[src/rtl/trigger_sched.sv]
// Frame-trigger scheduler: decimates IMU strobes into frames and drives centre-aligned camera triggers.
// Optional feature macro TRIG_TIMESTAMP_EN adds ts_usec, a free-running usec stamp latched at frame start.

module trigger_sched #(
  parameter int unsigned NUM_CAM      = 2,
  parameter int unsigned CLK_PER_USEC = 125,
  parameter int unsigned HOLDOFF_USEC = 100
) (
  input  logic                  c,
  input  logic                  rst,
  input  logic                  en,
  input  logic                  imu_sync,
  input  logic                  cfg_wr,
  input  logic [7:0]            cfg_decim,
  input  logic [16*NUM_CAM-1:0] cfg_exp,
  output logic [NUM_CAM-1:0]    trig,
  output logic                  frame_start,
  output logic [31:0]           frame_cnt,
  output logic [7:0]            overrun_cnt,
  output logic                  busy
`ifdef TRIG_TIMESTAMP_EN
  ,
  output logic [31:0]           ts_usec
`endif
);

  localparam int unsigned PRE_W = (CLK_PER_USEC > 1) ? $clog2(CLK_PER_USEC) : 1;
  localparam int unsigned EXP_W = 16;

  typedef enum logic [1:0] {
    IDLE    = 2'd0,
    RUN     = 2'd1,
    HOLDOFF = 2'd2
  } state_t;

  state_t                        state, state_d;
  logic [PRE_W-1:0]              pre, pre_d;
  logic [EXP_W-1:0]              t, t_d;
  logic [NUM_CAM-1:0]            trig_d;

  logic [7:0]                    imu_cnt;
  logic [8:0]                    imu_inc;
  logic [7:0]                    pend_decim, act_decim, src_decim, decim_eff;
  logic [NUM_CAM-1:0][EXP_W-1:0] pend_exp, act_exp, act_off, src_exp, src_off;
  logic [EXP_W-1:0]              exp_max, src_max;
  logic                          pend_v, req_hold;
  logic                          usec_tick_c, frame_req_c, req_c, apply_c, start_c;

  // Config source for an apply: a write this cycle bypasses the shadow so it lands immediately in IDLE
  always_comb begin
    src_decim = cfg_wr ? cfg_decim : pend_decim;
    src_exp   = cfg_wr ? cfg_exp : pend_exp;
    src_max   = '0;
    src_off   = '0;
    for (int i = 0; i < NUM_CAM; i++) begin
      if (src_exp[i] > src_max) src_max = src_exp[i];
    end
    for (int i = 0; i < NUM_CAM; i++) begin
      src_off[i] = (src_max - src_exp[i]) >> 1;
    end
  end

  assign decim_eff   = (act_decim == 8'd0) ? 8'd1 : act_decim;
  assign imu_inc     = {1'b0, imu_cnt} + 9'd1;
  assign frame_req_c = imu_sync && (imu_inc >= {1'b0, decim_eff});
  assign req_c       = frame_req_c || req_hold;
  assign apply_c     = (state == IDLE) && (cfg_wr || pend_v);
  assign start_c     = (state == IDLE) && req_c && en && !apply_c;
  assign usec_tick_c = (pre == PRE_W'(CLK_PER_USEC - 1));

  // Next-state, usec timebase and trigger windows
  always_comb begin
    state_d = state;
    pre_d   = usec_tick_c ? '0 : pre + PRE_W'(1);
    t_d     = usec_tick_c ? t + EXP_W'(1) : t;
    trig_d  = '0;
    case (state)
      IDLE: begin
        pre_d = '0;
        t_d   = '0;
        if (start_c) state_d = RUN;
      end
      RUN: begin
        if ((exp_max == '0) || (usec_tick_c && ((t + EXP_W'(1)) == exp_max))) begin
          state_d = HOLDOFF;
          pre_d   = '0;
          t_d     = '0;
        end
      end
      HOLDOFF: begin
        if (usec_tick_c && (t == EXP_W'(HOLDOFF_USEC - 1))) state_d = IDLE;
      end
      default: state_d = IDLE;
    endcase
    if (state_d == RUN) begin
      for (int i = 0; i < NUM_CAM; i++) begin
        trig_d[i] = (t_d >= act_off[i]) &&
                    ({1'b0, t_d} < ({1'b0, act_off[i]} + {1'b0, act_exp[i]}));
      end
    end
  end

  always_ff @(posedge c or posedge rst) begin
    if (rst) begin
      state       <= IDLE;
      pre         <= '0;
      t           <= '0;
      trig        <= '0;
      frame_start <= 1'b0;
      busy        <= 1'b0;
    end else begin
      state       <= state_d;
      pre         <= pre_d;
      t           <= t_d;
      trig        <= trig_d;
      frame_start <= start_c;
      busy        <= (state_d != IDLE);
    end
  end

  // Request decimation and host-visible counters
  always_ff @(posedge c or posedge rst) begin
    if (rst) begin
      imu_cnt     <= '0;
      req_hold    <= 1'b0;
      frame_cnt   <= '0;
      overrun_cnt <= '0;
    end else begin
      if (imu_sync) imu_cnt <= frame_req_c ? 8'd0 : imu_cnt + 8'd1;
      req_hold <= apply_c && req_c;
      if (start_c) frame_cnt <= frame_cnt + 32'd1;
      if (frame_req_c && (state != IDLE) && (overrun_cnt != 8'hff))
        overrun_cnt <= overrun_cnt + 8'd1;
    end
  end

  // Shadow and active configuration; active only changes between frames
  always_ff @(posedge c or posedge rst) begin
    if (rst) begin
      pend_v     <= 1'b0;
      pend_decim <= 8'd1;
      pend_exp   <= '0;
      act_decim  <= 8'd1;
      act_exp    <= '0;
      act_off    <= '0;
      exp_max    <= '0;
    end else begin
      if (cfg_wr) begin
        pend_decim <= cfg_decim;
        pend_exp   <= cfg_exp;
      end
      if (apply_c) begin
        pend_v    <= 1'b0;
        act_decim <= src_decim;
        act_exp   <= src_exp;
        act_off   <= src_off;
        exp_max   <= src_max;
      end else if (cfg_wr) begin
        pend_v <= 1'b1;
      end
    end
  end

`ifdef TRIG_TIMESTAMP_EN
  logic [PRE_W-1:0] ts_pre;
  logic [31:0]      ts_cnt;
  logic             ts_tick_c;

  assign ts_tick_c = (ts_pre == PRE_W'(CLK_PER_USEC - 1));

  // Free-running usec counter, never restarted by frames
  always_ff @(posedge c or posedge rst) begin
    if (rst) begin
      ts_pre  <= '0;
      ts_cnt  <= '0;
      ts_usec <= '0;
    end else begin
      ts_pre <= ts_tick_c ? '0 : ts_pre + PRE_W'(1);
      if (ts_tick_c) ts_cnt <= ts_cnt + 32'd1;
      if (start_c) ts_usec <= ts_cnt;
    end
  end
`endif

endmodule

[config.mk]
export PLATFORM = ihp-sg13g2
export DESIGN_NAME = trigger_sched
export DESIGN_NICKNAME = d
export VERILOG_FILES = /design/src/rtl/trigger_sched.sv
export SDC_FILE = /design/constraint.sdc
export NUM_CORES = 1
export LEC_CHECK = 0
export BUFFER_PORTS_ARGS = -buffer_cell sg13g2_buf_2
export CAP_MARGIN = 20
export CORE_UTILIZATION = 40
export DETAILED_ROUTE_END_ITERATION = 16
export GPL_TIMING_DRIVEN = 0
export PLACE_DENSITY_LB_ADDON = 0.3
export SLEW_MARGIN = 20
export SYNTH_ARGS = -nofsm -noshare
export SYNTH_HDL_FRONTEND = slang
export SYNTH_SLANG_ARGS = --single-unit
[constraint.sdc]
create_clock -name c -period 4.1 [get_ports c]
set_input_delay 0 -clock c [delete_from_list [all_inputs] [get_ports c]]
set_output_delay 0 -clock c [all_outputs]
set_load 0.05 [all_outputs]
[ihp-sg13g2_excerpts/config.mk]
# Some lines of ihp-sg13g2/config.mk
# A value set with ?= is a default, which the design's own settings replace.
export DONT_USE_CELLS += \
sg13g2_lgcp_1 \
sg13g2_sighold \
sg13g2_slgcp_1 \
sg13g2_dfrbp_2
export MIN_ROUTING_LAYER    ?= Metal2
export MAX_ROUTING_LAYER    ?= Metal5
[ihp-sg13g2_excerpts/tech.lef]
# Some lines of ihp-sg13g2/lef/sg13g2_tech.lef
LAYER Metal1
  TYPE ROUTING ;
  DIRECTION HORIZONTAL ;
  PITCH 0.42 ;
  WIDTH 0.16 ;
END Metal1
LAYER Metal2
  TYPE ROUTING ;
  DIRECTION VERTICAL ;
  PITCH 0.48 ;
  WIDTH 0.20 ;
END Metal2
LAYER Metal3
  TYPE ROUTING ;
  DIRECTION HORIZONTAL ;
  PITCH 0.42 ;
  WIDTH 0.20 ;
END Metal3
LAYER Metal4
  TYPE ROUTING ;
  DIRECTION VERTICAL ;
  PITCH 0.48 ;
  WIDTH 0.20 ;
END Metal4
LAYER Metal5
  TYPE ROUTING ;
  DIRECTION HORIZONTAL ;
  PITCH 0.42 ;
  WIDTH 0.20 ;
END Metal5
# Some lines of ihp-sg13g2/lef/sg13g2_stdcell.lef
SITE CoreSite
  CLASS CORE ;
  SIZE 0.48 BY 3.78 ;
END CoreSite
[ihp-sg13g2_excerpts/setRC.tcl]
# Some lines of ihp-sg13g2/setRC.tcl
# Resistance in kohm and capacitance in pF, per um of wire. Final timing uses extracted values instead.
set_layer_rc -layer Metal2 -resistance 2.53519E-03 -capacitance 1.69121E-04
set_layer_rc -layer Metal3 -resistance 1.54329E-03 -capacitance 1.82832E-04
set_layer_rc -layer Metal4 -resistance 6.31424E-04 -capacitance 1.66454E-04
set_layer_rc -layer Metal5 -resistance 6.84051E-04 -capacitance 8.57431E-05
set_wire_rc -signal -resistance 2.07259E-03 -capacitance 1.73072E-04
set_wire_rc -clock -resistance 2.48603E-03 -capacitance 1.44812E-04
[ihp-sg13g2_excerpts/cells.lib]
/* Parts of the Liberty data used for synthesis and timing (excerpt, values as in the source).
   Cells: for some kinds of gate, the type with the most instances after synthesis (run 1). It also
   covers part of the worst setup path after layout (run 1). Delay tables are given for some arcs of
   that path. Where several tables fit an arc's edges, the slowest sets its delay; tables that set
   no delay on this path are left out. The other tables are samples, cut to their first index
   points. Everything else is left out. */
/* ihp-sg13g2/lib/sg13g2_stdcell_typ_1p20V_25C.lib */
library (sg13g2_stdcell_typ_1p20V_25C) {
  delay_model : table_lookup;
  capacitive_load_unit (1,pf);
  leakage_power_unit : "1pW";
  time_unit : "1ns";
  voltage_unit : "1V";
  nom_temperature : 25;
  nom_voltage : 1.2;
  operating_conditions (sg13g2_stdcell_typ_1p20V_25C) {
    process : 1;
    temperature : 25;
    voltage : 1.2;
  }
  power_lut_template (POWER_7x7ds1) {
    variable_1 : input_transition_time;
    variable_2 : total_output_net_capacitance;
  }
  lu_table_template (TIMING_DELAY_7x7ds1) {
    variable_1 : input_net_transition;
    variable_2 : total_output_net_capacitance;
  }
  power_lut_template (passive_POWER_7x1ds1) {
    variable_1 : input_transition_time;
  }
  cell (sg13g2_buf_1) {
    area : 7.2576;
    cell_leakage_power : 110.317;
    pin (X) {
      direction : "output";
      function : "A";
      max_capacitance : 0.3;
    }
    pin (A) {
      direction : "input";
      capacitance : 0.00226339;
    }
  }
  cell (sg13g2_dfrbpq_1) {
    area : 48.9888;
    cell_leakage_power : 510.516;
    pin (Q) {
      direction : "output";
      function : "IQ";
      max_capacitance : 0.3;
    }
    pin (CLK) {
      direction : "input";
      capacitance : 0.00276968;
      internal_power () {
        rise_power (passive_POWER_7x1ds1) {
          index_1 ("0.0186, 0.0966, 0.174");
          values ( \
            "0.0110468, 0.0106605, 0.0106869" \
          );
        }
      }
    }
    pin (D) {
      direction : "input";
      capacitance : 0.00141962;
    }
    pin (RESET_B) {
      direction : "input";
      capacitance : 0.00508666;
    }
    ff (IQ,IQN) {
      clear : "RESET_B'";
      clocked_on : "CLK";
      next_state : "D";
    }
  }
  cell (sg13g2_nand2_1) {
    area : 7.2576;
    cell_leakage_power : 81.2456;
    pin (Y) {
      direction : "output";
      function : "!(A*B)";
      max_capacitance : 0.3;
      timing () {
        related_pin : "B";
        timing_sense : negative_unate;
        timing_type : combinational;
        cell_fall (TIMING_DELAY_7x7ds1) {
          index_1 ("0.0186, 0.0966, 0.174, 0.3294, 0.6408, 1.263, 2.5074");
          index_2 ("0.001, 0.0234, 0.039, 0.0648, 0.108, 0.18, 0.3");
          values ( \
            "0.0350609, 0.128175, 0.191859, 0.297118, 0.473446, 0.766725, 1.25585", \
            "0.0596944, 0.16506, 0.229528, 0.335047, 0.5114, 0.805367, 1.2942", \
            "0.0739712, 0.196359, 0.264002, 0.370969, 0.547623, 0.84148, 1.33094", \
            "0.0923331, 0.247586, 0.323694, 0.43819, 0.618674, 0.913244, 1.40263", \
            "0.116725, 0.327295, 0.421046, 0.55329, 0.750662, 1.05624, 1.54838", \
            "0.151386, 0.445147, 0.56843, 0.735453, 0.970356, 1.31214, 1.83084", \
            "0.202186, 0.606791, 0.781096, 1.00635, 1.30755, 1.72415, 2.31785" \
          );
        }
      }
    }
    pin (A) {
      direction : "input";
      capacitance : 0.00288593;
    }
    pin (B) {
      direction : "input";
      capacitance : 0.00297812;
    }
  }
  cell (sg13g2_nor2_1) {
    area : 7.2576;
    pin (Y) {
      direction : "output";
      function : "!(A+B)";
      max_capacitance : 0.3;
      timing () {
        related_pin : "A";
        timing_sense : negative_unate;
        timing_type : combinational;
        cell_fall (TIMING_DELAY_7x7ds1) {
          index_1 ("0.0186, 0.0966, 0.174, 0.3294, 0.6408, 1.263, 2.5074");
          index_2 ("0.001, 0.0234, 0.039, 0.0648, 0.108, 0.18, 0.3");
          values ( \
            "0.025147, 0.0766595, 0.111257, 0.168277, 0.263659, 0.422567, 0.687349", \
            "0.0514367, 0.123247, 0.160424, 0.218452, 0.313842, 0.472716, 0.7375", \
            "0.0665129, 0.158645, 0.202051, 0.265063, 0.362905, 0.521918, 0.786488", \
            "0.0866908, 0.21205, 0.267323, 0.343777, 0.45335, 0.618683, 0.883989", \
            "0.113926, 0.290583, 0.365769, 0.466, 0.602317, 0.793894, 1.07699", \
            "0.148626, 0.400171, 0.507214, 0.64446, 0.829718, 1.07396, 1.41199", \
            "0.191444, 0.541828, 0.697173, 0.897456, 1.15292, 1.49153, 1.93182" \
          );
        }
      }
    }
    pin (A) {
      direction : "input";
      capacitance : 0.00304068;
    }
    pin (B) {
      direction : "input";
      capacitance : 0.00291906;
    }
  }
  cell (sg13g2_o21ai_1) {
    area : 9.072;
    cell_leakage_power : 126.64;
    pin (Y) {
      direction : "output";
      function : "!((A1+A2)*B1)";
      max_capacitance : 0.3;
      timing () {
        related_pin : "B1";
        timing_sense : negative_unate;
        timing_type : combinational;
        when : "(!A1 * A2)";
        cell_rise (TIMING_DELAY_7x7ds1) {
          index_1 ("0.0186, 0.0966, 0.174, 0.3294, 0.6408, 1.263, 2.5074");
          index_2 ("0.001, 0.0234, 0.039, 0.0648, 0.108, 0.18, 0.3");
          values ( \
            "0.0262113, 0.103863, 0.156151, 0.242507, 0.386914, 0.627693, 1.0289", \
            "0.049992, 0.147256, 0.200681, 0.287231, 0.43188, 0.672791, 1.0747", \
            "0.0625123, 0.18345, 0.241251, 0.329751, 0.474512, 0.715363, 1.11694", \
            "0.0802571, 0.241576, 0.311932, 0.411152, 0.56194, 0.803997, 1.20556", \
            "0.103777, 0.328262, 0.421662, 0.547293, 0.722422, 0.979961, 1.38616", \
            "0.13537, 0.446501, 0.576663, 0.744918, 0.972709, 1.28196, 1.72688", \
            "0.176977, 0.604649, 0.788552, 1.02673, 1.33513, 1.7471, 2.29607" \
          );
        }
      }
    }
    pin (A1) {
      direction : "input";
      capacitance : 0.00337155;
    }
    pin (A2) {
      direction : "input";
      capacitance : 0.0033406;
    }
    pin (B1) {
      direction : "input";
      capacitance : 0.00320963;
    }
  }
  cell (sg13g2_xnor2_1) {
    area : 14.5152;
    cell_leakage_power : 194.767;
    pin (Y) {
      direction : "output";
      function : "!(A^B)";
      max_capacitance : 0.3;
      internal_power () {
        related_pin : "B";
        rise_power (POWER_7x7ds1) {
          index_1 ("0.0186, 0.0966");
          index_2 ("0.001, 0.0234");
          values ( \
            "0.00795466, 0.0079216", \
            "0.00761747, 0.00777512" \
          );
        }
      }
    }
    pin (A) {
      direction : "input";
      capacitance : 0.00562179;
    }
    pin (B) {
      direction : "input";
      capacitance : 0.00508831;
    }
  }
}
# The excerpt's cells in the synthesized netlist (run 1)
# synth_cells_by_type
cell	n	total_area_um2
dfrbpq_1	205	10042.7
nand2_1	192	1393.5
o21ai_1	187	1696.5
buf_1	147	1066.9
xnor2_1	128	1857.9
nor2_1	128	929.0
other types (34)	887	9822.1
all cells	1874	26808.5

# Slew, load and delay along the final worst setup path (run 1)
# Loads are pin plus wire capacitance. Wire resistance can move a delay away from a plain table lookup.
# layout_launch
path_kind	in2reg
input_arrival_ns	0.0000
# layout_arcs
cell	arc	edges	wire_delay_in_ns	input_slew_ns	fanout	load_pF	cell_delay_ns
buf_4	A -> X	rise -> rise	0.0000	0.0001	6	0.0401	0.0926
buf_8	A -> X	rise -> rise	0.0002	0.0541	3	0.0454	0.0898
buf_1	A -> X	rise -> rise	0.0003	0.0359	8	0.0566	0.2146
buf_8	A -> X	rise -> rise	0.0011	0.2348	3	0.0374	0.1470
buf_1	A -> X	rise -> rise	0.0003	0.0404	8	0.0546	0.2110
buf_4	A -> X	rise -> rise	0.0004	0.2265	3	0.0283	0.1805
buf_1	A -> X	rise -> rise	0.0000	0.0518	8	0.0694	0.2561
buf_4	A -> X	rise -> rise	0.0010	0.2863	3	0.0271	0.1971
buf_1	A -> X	rise -> rise	0.0001	0.0533	8	0.0608	0.2343
nor2_1	A -> Y	rise -> fall	0.0008	0.2517	1	0.0035	0.0888
a21oi_1	B1 -> Y	fall -> rise	0.0000	0.0605	4	0.0231	0.1946
nand2_1	B -> Y	rise -> fall	0.0003	0.2132	3	0.0124	0.1449
nor3_1	B -> Y	fall -> rise	0.0001	0.1134	1	0.0063	0.1480
nand3_1	B -> Y	rise -> fall	0.0001	0.1204	2	0.0085	0.1343
nand2_1	B -> Y	fall -> rise	0.0001	0.1367	2	0.0096	0.0945
buf_2	A -> X	rise -> rise	0.0000	0.0705	3	0.0210	0.1116
buf_1	A -> X	rise -> rise	0.0002	0.0539	8	0.0519	0.2091
buf_2	A -> X	rise -> rise	0.0016	0.2162	3	0.0302	0.1742
buf_1	A -> X	rise -> rise	0.0002	0.0753	8	0.0771	0.2886
buf_1	A -> X	rise -> rise	0.0017	0.3170	3	0.0378	0.2395
buf_1	A -> X	rise -> rise	0.0001	0.1603	8	0.0567	0.2591
nand3_1	B -> Y	rise -> fall	0.0020	0.2354	1	0.0096	0.1706
o21ai_1	B1 -> Y	fall -> rise	0.0002	0.1350	1	0.0022	0.0620
# layout_path_end
t_arrival_ns	3.9535
required_time_ns	4.2805
slack_ns	0.3270

==> impl_metrics.toml, run 1 <==
[run_status]
status = "complete, no violations"

[setup_path]
arrival_ns = 3.95
cp_num_buf_inv = 15
crit_chain = "buf_4, buf_8, buf_1, buf_8, buf_1, buf_4, buf_1, buf_4, buf_1, nor2_1, a21oi_1, nand2_1, nor3_1, nand3_1, nand2_1, buf_2, buf_1, buf_2, buf_1, buf_1, buf_1, nand3_1, o21ai_1"
crit_slowest_cell = "buf_1"
cpPeakStageDelay_ns = 0.29
rr_worst_depth = 21
path_class = "input pin to flop"
r2r_slack_ns = 0.69
timing.rr.start = "pend_exp[1]$_DFF_PP0_"
cp_max_fo = 8
cp-start-kind = "input pin"
worst_ep_required_time_ns = 4.28
rr_endpoint = "act_off[26]$_DFFE_PP0P_"
worst_setup_path_end_kind = "flop"
critPathTopFamily = "buffers and inverters"
cp_common_cell = "buf_1"

[clock_network]
cts_resized = 0
cts_sinks = 205
postCtsSetupBuffers = 0
cts-htree-levels = 2
cts_buffers = 31
clockBufferDepth = 3
cts_hold_buffers = 24
cts_tree = "built"
ctsRootBufferMaster = "buf_8"
clk-insertion-delay-late_ns = 0.32
path_clk_slew_ns = 0.03

[yosys]
netlist.area_leader.share_pct = 37.46
ys_seq_area_share_pct = 37.46
synth_top_area_cell = "dfrbpq_1"
yosys_warnings = 1
syn_nets = 1919
synth.distinct_cells = 40
ys_seq_elements = 205
synth_area_leaders = "dfrbpq_1, xnor2_1, o21ai_1"
synth_area_per_cell_um2 = 14.31
synthCells = 1874
synth_area_mm2 = 0.02681
synth-main-ff-cell = "dfrbpq_1"

[sta]
fanout_violations = 0
hold_viol = 0
rsz0062_at_grt = "false"
final_max_slew_viol_count = 0
fin_crit_ns = 3.773
clock.fmax_mhz = 265.0
slew_headroom_pct = 84.52
clock_skew_ns = 0.01986
hold_slack_ns = 0.01679
fin_ws_ns = 0.3270
finalSetupViolCount = 0
worst_slew_pin_slew_ns = 0.3881
min_period_over_period_pct = 92.03

[layout]
final_common_cell = "buf_1"
fillers = 4040
multiInputGateArea_mm2 = 0.01403
nNetsFinal = 2153
diodes = 0
area_delta_synth_final_pct = 12.12
drive_gt1_share_pct = 11.10
seq_area_mm2 = 0.01004
post-route-util_pct = 45.28
layout_common_cells = "buf_1, dfrbpq_1, nand2_1"
stdcell_count = 2109

[die]
ios = 89
coreArea_mm2 = 0.06638
die_w_um = 293.9
dieArea_mm2 = 0.08637
die_height_um = 293.9
initial_utilization_pct = 40.39
nWellTaps = 0
num_rows = 68

[pwr]
leakage_nw = 2434
finalPower_mw = 5.126
power_density_mw_per_mm2 = 170.5
vdd_drop_max_v = 0.005128

[min_path]
min_from = "cfg_exp[22]"
hold_depth = 3
hold-path-endpoint = "act_exp[22]$_DFFE_PP0P_"
hp-class = "input pin to flop"

[route]
metal2_length_mm = 30.93
route.metal4.wl_mm = 2.599
post_drt_wl_per_cell_um = 28.49
vias = 13468
via_per_inst = 6.386
wl_metal3_mm = 26.53
drc = 0
drt-initial-drc-count = 819
antenna_left = 0
wl_mm = 60.09
dr.pass1.iters = 5
highest_layer = "Metal5"

[placed_design]
dp.cells = 2050
hpwl_mm = 48.94
dp_slack_ns = 0.07499
io_buffers = 84
gp_congestion = 0.4959

[global_routing]
grt_first_pass_wirelength_mm = 92.37
antenna_found_initial = 0
grt_max_degree = 9
grt_pass1_vias = 13262
grt_remaining_overflow = 0
grt_use_total_pct = 9.061

[flow_run]
maxCapViolations = 0
-- per-stage QoR --
stage,TNS (ns),area [um2]
final,0,30060
after floorplan,0,26810
after global routing,0,30060
after global placement,-209.32,27570
after CTS,0,30040
after detailed placement,0,28240
-- tightest hold or removal path: stages --
cell	delay [ns]
buf_2	0.06
a21oi_1	0.12
o21ai_1	0.08
-- sequential cells by signal, summed over array words and instances (netlist names), 2 cells and up --
name,cells
exp_max,16
overrun_cnt,8
pre,7
pend_exp,32
act_off,30
act_exp,32
t,16
trig,2
state,2
imu_cnt,8
act_decim,8
frame_cnt,32
pend_decim,8
-- final cells by class --
cell class / instances / share of cell area [%]
Sequential cell: 205 / 33.41
Multi-Input combinational cell: 1343 / 46.68
Timing Repair Buffer: 201 / 6.115
Clock buffer: 34 / 4.696
Inverter: 92 / 1.684
Buffer: 234 / 7.418
-- power breakdown --
group / total (mW) / switching [mW] / internal, mW
clock: 1.71 / 0.611 / 1.09
sequential: 2.79 / 0.0340 / 2.76
combinational: 0.626 / 0.358 / 0.268
total: 5.13 / 1.00 / 4.12
-- per-layer routing --
layer   vias to the layer above  GRT usage, %
Metal1                     6876             -
Metal2                     6220         22.05
Metal3                      364         14.46
Metal4                        8        0.4705
Metal5                        -             0
-- cells in the mapped netlist (all sizes together) (16+ instances only) --
cell type / count
nor2b: 39
nand2b: 43
a21o: 28
o21ai: 187
xor2: 61
nor3: 56
nor2: 130
a21oi: 114
a221oi: 30
nand3: 58
mux2: 68
inv: 92
dfrbpq: 205
nor4: 27
nand2: 194
and2: 36
buf: 234
and3: 16
a22oi: 29
nand4: 26
or2: 32
xnor2: 128
-- logic make-up (layout without fill, tap and decap cells) --
kind of cell    count (synthesis)  after routing  synth area share, %
buf+inv                       326            561                10.21
mux                            68             68                4.602
flops                         205            205                37.46
simple gates                  698            698                22.96
compound gates                388            388                14.54
xor+xnor                      189            189                10.23
-- worst max-delay path by stage --
stage                start                  endpoint  slack, ns  depth (start not counted)
CTS                 cfg_wr   act_off[26]$_DFFE_PP0P_       0.39                         23
global route        cfg_wr    exp_max[7]$_DFFE_PP0P_       0.03                         23
global placement       rst     pend_exp[0]$_DFF_PP0_      -1.15                          2
finish              cfg_wr   act_off[26]$_DFFE_PP0P_       0.33                         23
floorplan              rst  act_decim[0]$_DFFE_PP1P_       0.42                          1
detailed placement  cfg_wr   act_off[26]$_DFFE_PP0P_       0.07                         23
(Power assumes the default switching activity.)
==> run 2, diff against run 1 <==
- RECOVER_POWER: default -> 100
==> run 2 against run 1 <==
  * Wire length hardly changed
  * Die area stayed put
  * Final cell count stayed put
  * Sequential power hardly changed
  * Combinational power is 4.8% lower
  * Via count is 0.23% lower
  * Sequential share of layout area is 0.42 points higher
  * Clock-buffer cell count stayed put
  * Largest cell class unchanged
==> impl_metrics.toml, run 2 (synthesis results as in run 1) <==
[run_status]
status = "complete, no violations"

[sta]
setup_tns_ns = 0
slew_headroom_pct = 79.29
clock.fmax_mhz = 267.4
clock_skew_ns = 0.02113
min_period_over_period_pct = 91.20
hold_viol = 0
hold_slack_ns = 0.02426
worst_slew_pin_slew_ns = 0.5192
fin_crit_ns = 3.739
fanout_violations = 0
rsz0062_at_grt = "false"
finalSetupViolCount = 0
final_max_slew_viol_count = 0

[clock_network]
cts_buffers = 31
postCtsSetupBuffers = 0
cts_tree = "built"
ctsRootBufferMaster = "buf_8"
cts_resized = 0
clk-insertion-delay-late_ns = 0.32
clockBufferDepth = 3
cts-htree-levels = 2
cts_sinks = 205
path_clk_slew_ns = 0.03

[setup_path]
rr_endpoint = "frame_cnt[31]$_DFFE_PP0P_"
startpoint = "cfg_wr"
timing.rr.start = "imu_cnt[1]$_DFFE_PP0P_"
r2r_slack_ns = 0.44
rr_worst_depth = 23
cp_max_fo = 8
arrival_ns = 3.92
cp-start-kind = "input pin"
worst_ep_required_time_ns = 4.28
path_class = "input pin to flop"
worst_setup_path_end_kind = "flop"

[die]
initial_utilization_pct = 40.39
die_w_um = 293.9
dieArea_mm2 = 0.08637
ios = 89
coreArea_mm2 = 0.06638
nWellTaps = 0
die_height_um = 293.9
num_rows = 68

[pwr]
leakage_nw = 2441
p_switching_mw = 0.9994
power.share.clock_pct = 33.5
seq_power_share_pct = 54.8
internal_power_mw = 4.094
power_density_mw_per_mm2 = 171.7
finalPower_mw = 5.096
swShare_pct = 19.61
combPwrFrac_pct = 11.7
vdd_drop_max_v = 0.005119

[placed_design]
io_buffers = 84
hpwl_mm = 48.94
placement.cell_area_mm2 = 0.02824
gp_congestion = 0.4959

[global_routing]
grt_max_degree = 9
antenna_found_initial = 0
grt_pass1_vias = 13262
grt_use_total_pct = 9.061
grt_remaining_overflow = 0
grt_first_pass_wirelength_mm = 92.37

[flow_run]
maxCapViolations = 0

[layout]
reg_top3 = "act_exp: 32 flops, frame_cnt: 32 flops, pend_exp: 32 flops"
diodes = 0
post-route-util_pct = 44.72
nNetsFinal = 2153
layout_common_cells = "buf_1, dfrbpq_1, nand2_1"
final_common_cell = "buf_1"
area_delta_synth_final_pct = 10.72
stdcell_area_mm2 = 0.02968
drive_gt1_share_pct = 7.207

[route]
wl_mm = 60.09
route.metal4.wl_mm = 3.082
vias = 13437
drt-initial-drc-count = 841
dr.pass1.iters = 4
via_per_inst = 6.371
highest_layer = "Metal5"
metal2_length_mm = 30.39
post_drt_wl_per_cell_um = 28.49
antenna_left = 0
drc = 0
wl_metal3_mm = 26.58

[min_path]
hp-class = "input pin to flop"
min_from = "cfg_exp[22]"
hold_depth = 3
hold-path-endpoint = "act_exp[22]$_DFFE_PP0P_"
-- run 2: how the worst max path moves through the flow --
stage | to | slack [ns] | depth (start not counted)
detailed placement | act_off[26]$_DFFE_PP0P_ | 0.07 | 23
global placement | pend_exp[0]$_DFF_PP0_ | -1.15 | 2
global route | exp_max[7]$_DFFE_PP0P_ | 0.03 | 23
floorplan | act_decim[0]$_DFFE_PP1P_ | 0.42 | 1
CTS | act_off[26]$_DFFE_PP0P_ | 0.39 | 23
finish | act_off[26]$_DFFE_PP0P_ | 0.36 | 23
-- run 2: layout make-up --
class                           count  area [um2]
Clock buffer                       34        1412
Timing Repair Buffer              201        1758
Inverter                           92       504.4
Fill cell                        4087       36690
Multi-Input combinational cell   1343       13980
Buffer                            234        1989
Sequential cell                   205       10040
-- run 2: what timing repair did --
item / CTS / global route
endpoints found under the setup margin: 0 / 0
hold buffers: 24 / 1
endpoints found under the hold margin: 33 / 1
-- run 2: metrics by stage --
| stage | worst slack, ns | cells |
|---|---|---|
| finish | 0.3609 | 2109 |
| global route | 0.03369 | 2109 |
| floorplan | 0.4181 | 1874 |
| detailed placement | 0.07499 | 2050 |
| CTS | 0.3899 | 2108 |
| global placement | -1.153 | 1958 |
-- run 2: power groups by stage --
stage	Combinational [mW]	Sequential, mW	Clock, mW
2_1_floorplan	0.412	2.87	0
3_3_place_gp	0.575	2.85	0
3_5_place_dp	0.605	2.82	0
4_1_cts	0.624	2.80	1.72
5_1_grt	0.656	2.80	1.80
6_report	0.596	2.79	1.71
-- run 2: worst max-delay path: stages --
cell and delay [ns]:
buf_4 0.09, buf_8 0.09, buf_1 0.19, buf_8 0.14, buf_1 0.21, buf_1 0.20, buf_1 0.27, buf_4 0.19
buf_1 0.23, nor2_1 0.09, a21oi_1 0.19, nand2_1 0.14, nor3_1 0.15, nand3_1 0.14, nand2_1 0.10, buf_2 0.11
buf_1 0.21, buf_2 0.17, buf_1 0.28, buf_1 0.24, buf_1 0.26, nand3_1 0.18, o21ai_1 0.06
-- run 2: routing by layer --
layer | vias to the layer above | GRT usage [%]
Metal5 | - | 0
Metal4 | 10 | 0.4705
Metal3 | 393 | 14.46
Metal2 | 6160 | 22.05
Metal1 | 6874 | -
==> run 3, diff against run 2 <==
- clock period: 4.1 -> 4.3 ns (I/O delays scaled with it)
==> run 3 against run 2 <==
  * Utilization is essentially flat
  * Worst setup slack gained 0.11 ns
  * Die area is the same
  * Non-clock buffer count is the same
  * Cell area is essentially flat
  * Power shrank 4.7%
  * First-iteration DRC count shrank 0.48%
  * Via count shrank 0.10%
  * Largest cell class unchanged
  * Final cell count is the same
==> impl_metrics.toml, run 3 (synthesis results as in run 1) <==
[sta]
setup_tns_ns = 0
hold_slack_ns = 0.02416
rsz0062_at_grt = "false"
hold_viol = 0
slew_headroom_pct = 79.38
clock.fmax_mhz = 260.8
fin_crit_ns = 3.834
finalSetupViolCount = 0
clock_skew_ns = 0.02108
final_max_slew_viol_count = 0
worst_slew_pin_slew_ns = 0.5169
fin_ws_ns = 0.4661
min_period_over_period_pct = 89.16
fanout_violations = 0

[setup_path]
crit_chain = "buf_4, buf_8, buf_1, buf_1, buf_1, buf_1, buf_1, buf_4, buf_1, nor2_1, a21oi_1, nand2_1, nor3_1, nand3_1, nand2_1, buf_2, buf_1, buf_2, buf_1, buf_1, buf_1, nand3_1, o21ai_1"
worst_setup_path_end_kind = "flop"
arrival_ns = 4.01
worst_ep_required_time_ns = 4.48
r2r_slack_ns = 0.72
cpPeakStageDelay_ns = 0.28
timing.rr.start = "t[2]$_DFF_PP0_"
rr_endpoint = "trig[1]$_DFF_PP0_"
crit_slowest_cell = "buf_1"
rr_worst_depth = 23
cp-start-kind = "input pin"
cp_max_fo = 8
cp_common_cell = "buf_1"
path_class = "input pin to flop"

[placed_design]
dp_slack_ns = 0.2750
gp_congestion = 0.4959
io_buffers = 84
dp.cells = 2050
hpwl_mm = 48.94

[min_path]
hold_depth = 3
min_from = "cfg_exp[22]"
hold-path-endpoint = "act_exp[22]$_DFFE_PP0P_"
hp-class = "input pin to flop"

[route]
antenna_left = 0
dr.pass1.iters = 4
drc = 0
post_drt_wl_per_cell_um = 28.51
drt-initial-drc-count = 837
via_per_inst = 6.365
wl_mm = 60.13
vias = 13423

[die]
coreArea_mm2 = 0.06638
nWellTaps = 0
num_rows = 68
die_height_um = 293.9
dieArea_mm2 = 0.08637
ios = 89
die_w_um = 293.9
initial_utilization_pct = 40.39

[clock_network]
ctsRootBufferMaster = "buf_8"
cts_hold_buffers = 24
postCtsSetupBuffers = 0
cts-htree-levels = 2
cts_tree = "built"
cts_sinks = 205
clk-insertion-delay-late_ns = 0.32
clockBufferDepth = 3
cts_resized = 0
cts_buffers = 31
path_clk_slew_ns = 0.03

[layout]
layout_common_cells = "buf_1, dfrbpq_1, nand2_1"
fillers = 4086
reg_top3 = "act_exp: 32 flops, frame_cnt: 32 flops, pend_exp: 32 flops"
stdcell_count = 2109
final_common_cell = "buf_1"
drive_gt1_share_pct = 7.207
nNetsFinal = 2153
diodes = 0
area_delta_synth_final_pct = 10.69

[global_routing]
grt_max_degree = 9
grt_first_pass_wirelength_mm = 92.37
antenna_found_initial = 0
grt_pass1_vias = 13262
grt_use_total_pct = 9.061
grt_remaining_overflow = 0

[pwr]
power_density_mw_per_mm2 = 163.7
leakage_nw = 2442
vdd_drop_max_v = 0.004883

[flow_run]
maxCapViolations = 0

[run_status]
status = "complete, no violations"
run 3: stage by stage:
stage / util, % / instance area [um2] / total power, mW
6_report: 44.71 / 29680 / 4.859
5_1_grt: 44.71 / 29680 / 5.009
4_1_cts: 45.26 / 30040 / 4.898
3_5_place_dp: 42.54 / 28240 / 3.265
3_3_place_gp: 41.54 / 27570 / 3.269
2_1_floorplan: - / 26810 / 3.128
run 3: layout make-up:
| class | count | area, um2 | area share (%) |
|---|---|---|---|
| Timing Repair Buffer | 201 | 1758 | 5.924 |
| Buffer | 234 | 1981 | 6.676 |
| Multi-Input combinational cell | 1343 | 13980 | 47.10 |
| Clock buffer | 34 | 1412 | 4.757 |
| Sequential cell | 205 | 10040 | 33.84 |
| Inverter | 92 | 504.4 | 1.700 |
run 3: worst max-delay path, delay by kind of cell:
family	cells	cell delay (ns)
buffers and inverters	15	2.96
AND/OR/NAND/NOR	6	0.80
AO/OA/AOI/OAI	2	0.25
run 3: where the power goes:
group	internal, mW	switching (mW)
clock network	1.04	0.583
registers	2.63	0.0302
logic	0.228	0.340
run 3: worst max-delay path by stage:
stage,start,end,cells past startpoint
3_5_place_dp,cfg_wr,act_off[26]$_DFFE_PP0P_,23
6_report,cfg_wr,act_off[26]$_DFFE_PP0P_,23
3_3_place_gp,rst,pend_exp[0]$_DFF_PP0_,2
2_1_floorplan,rst,act_decim[0]$_DFFE_PP1P_,1
5_1_grt,cfg_wr,exp_max[7]$_DFFE_PP0P_,23
4_1_cts,cfg_wr,act_off[26]$_DFFE_PP0P_,23
run 3: layer usage:
layer	track usage, %	part of all wire, %	routed length (um)	vias up
Metal5	0	0.078	47	-
Metal4	0.4705	4.7	2840	14
Metal3	14.46	44	26570	384
Metal2	22.05	51	30670	6152
Metal1	-	-	-	6873
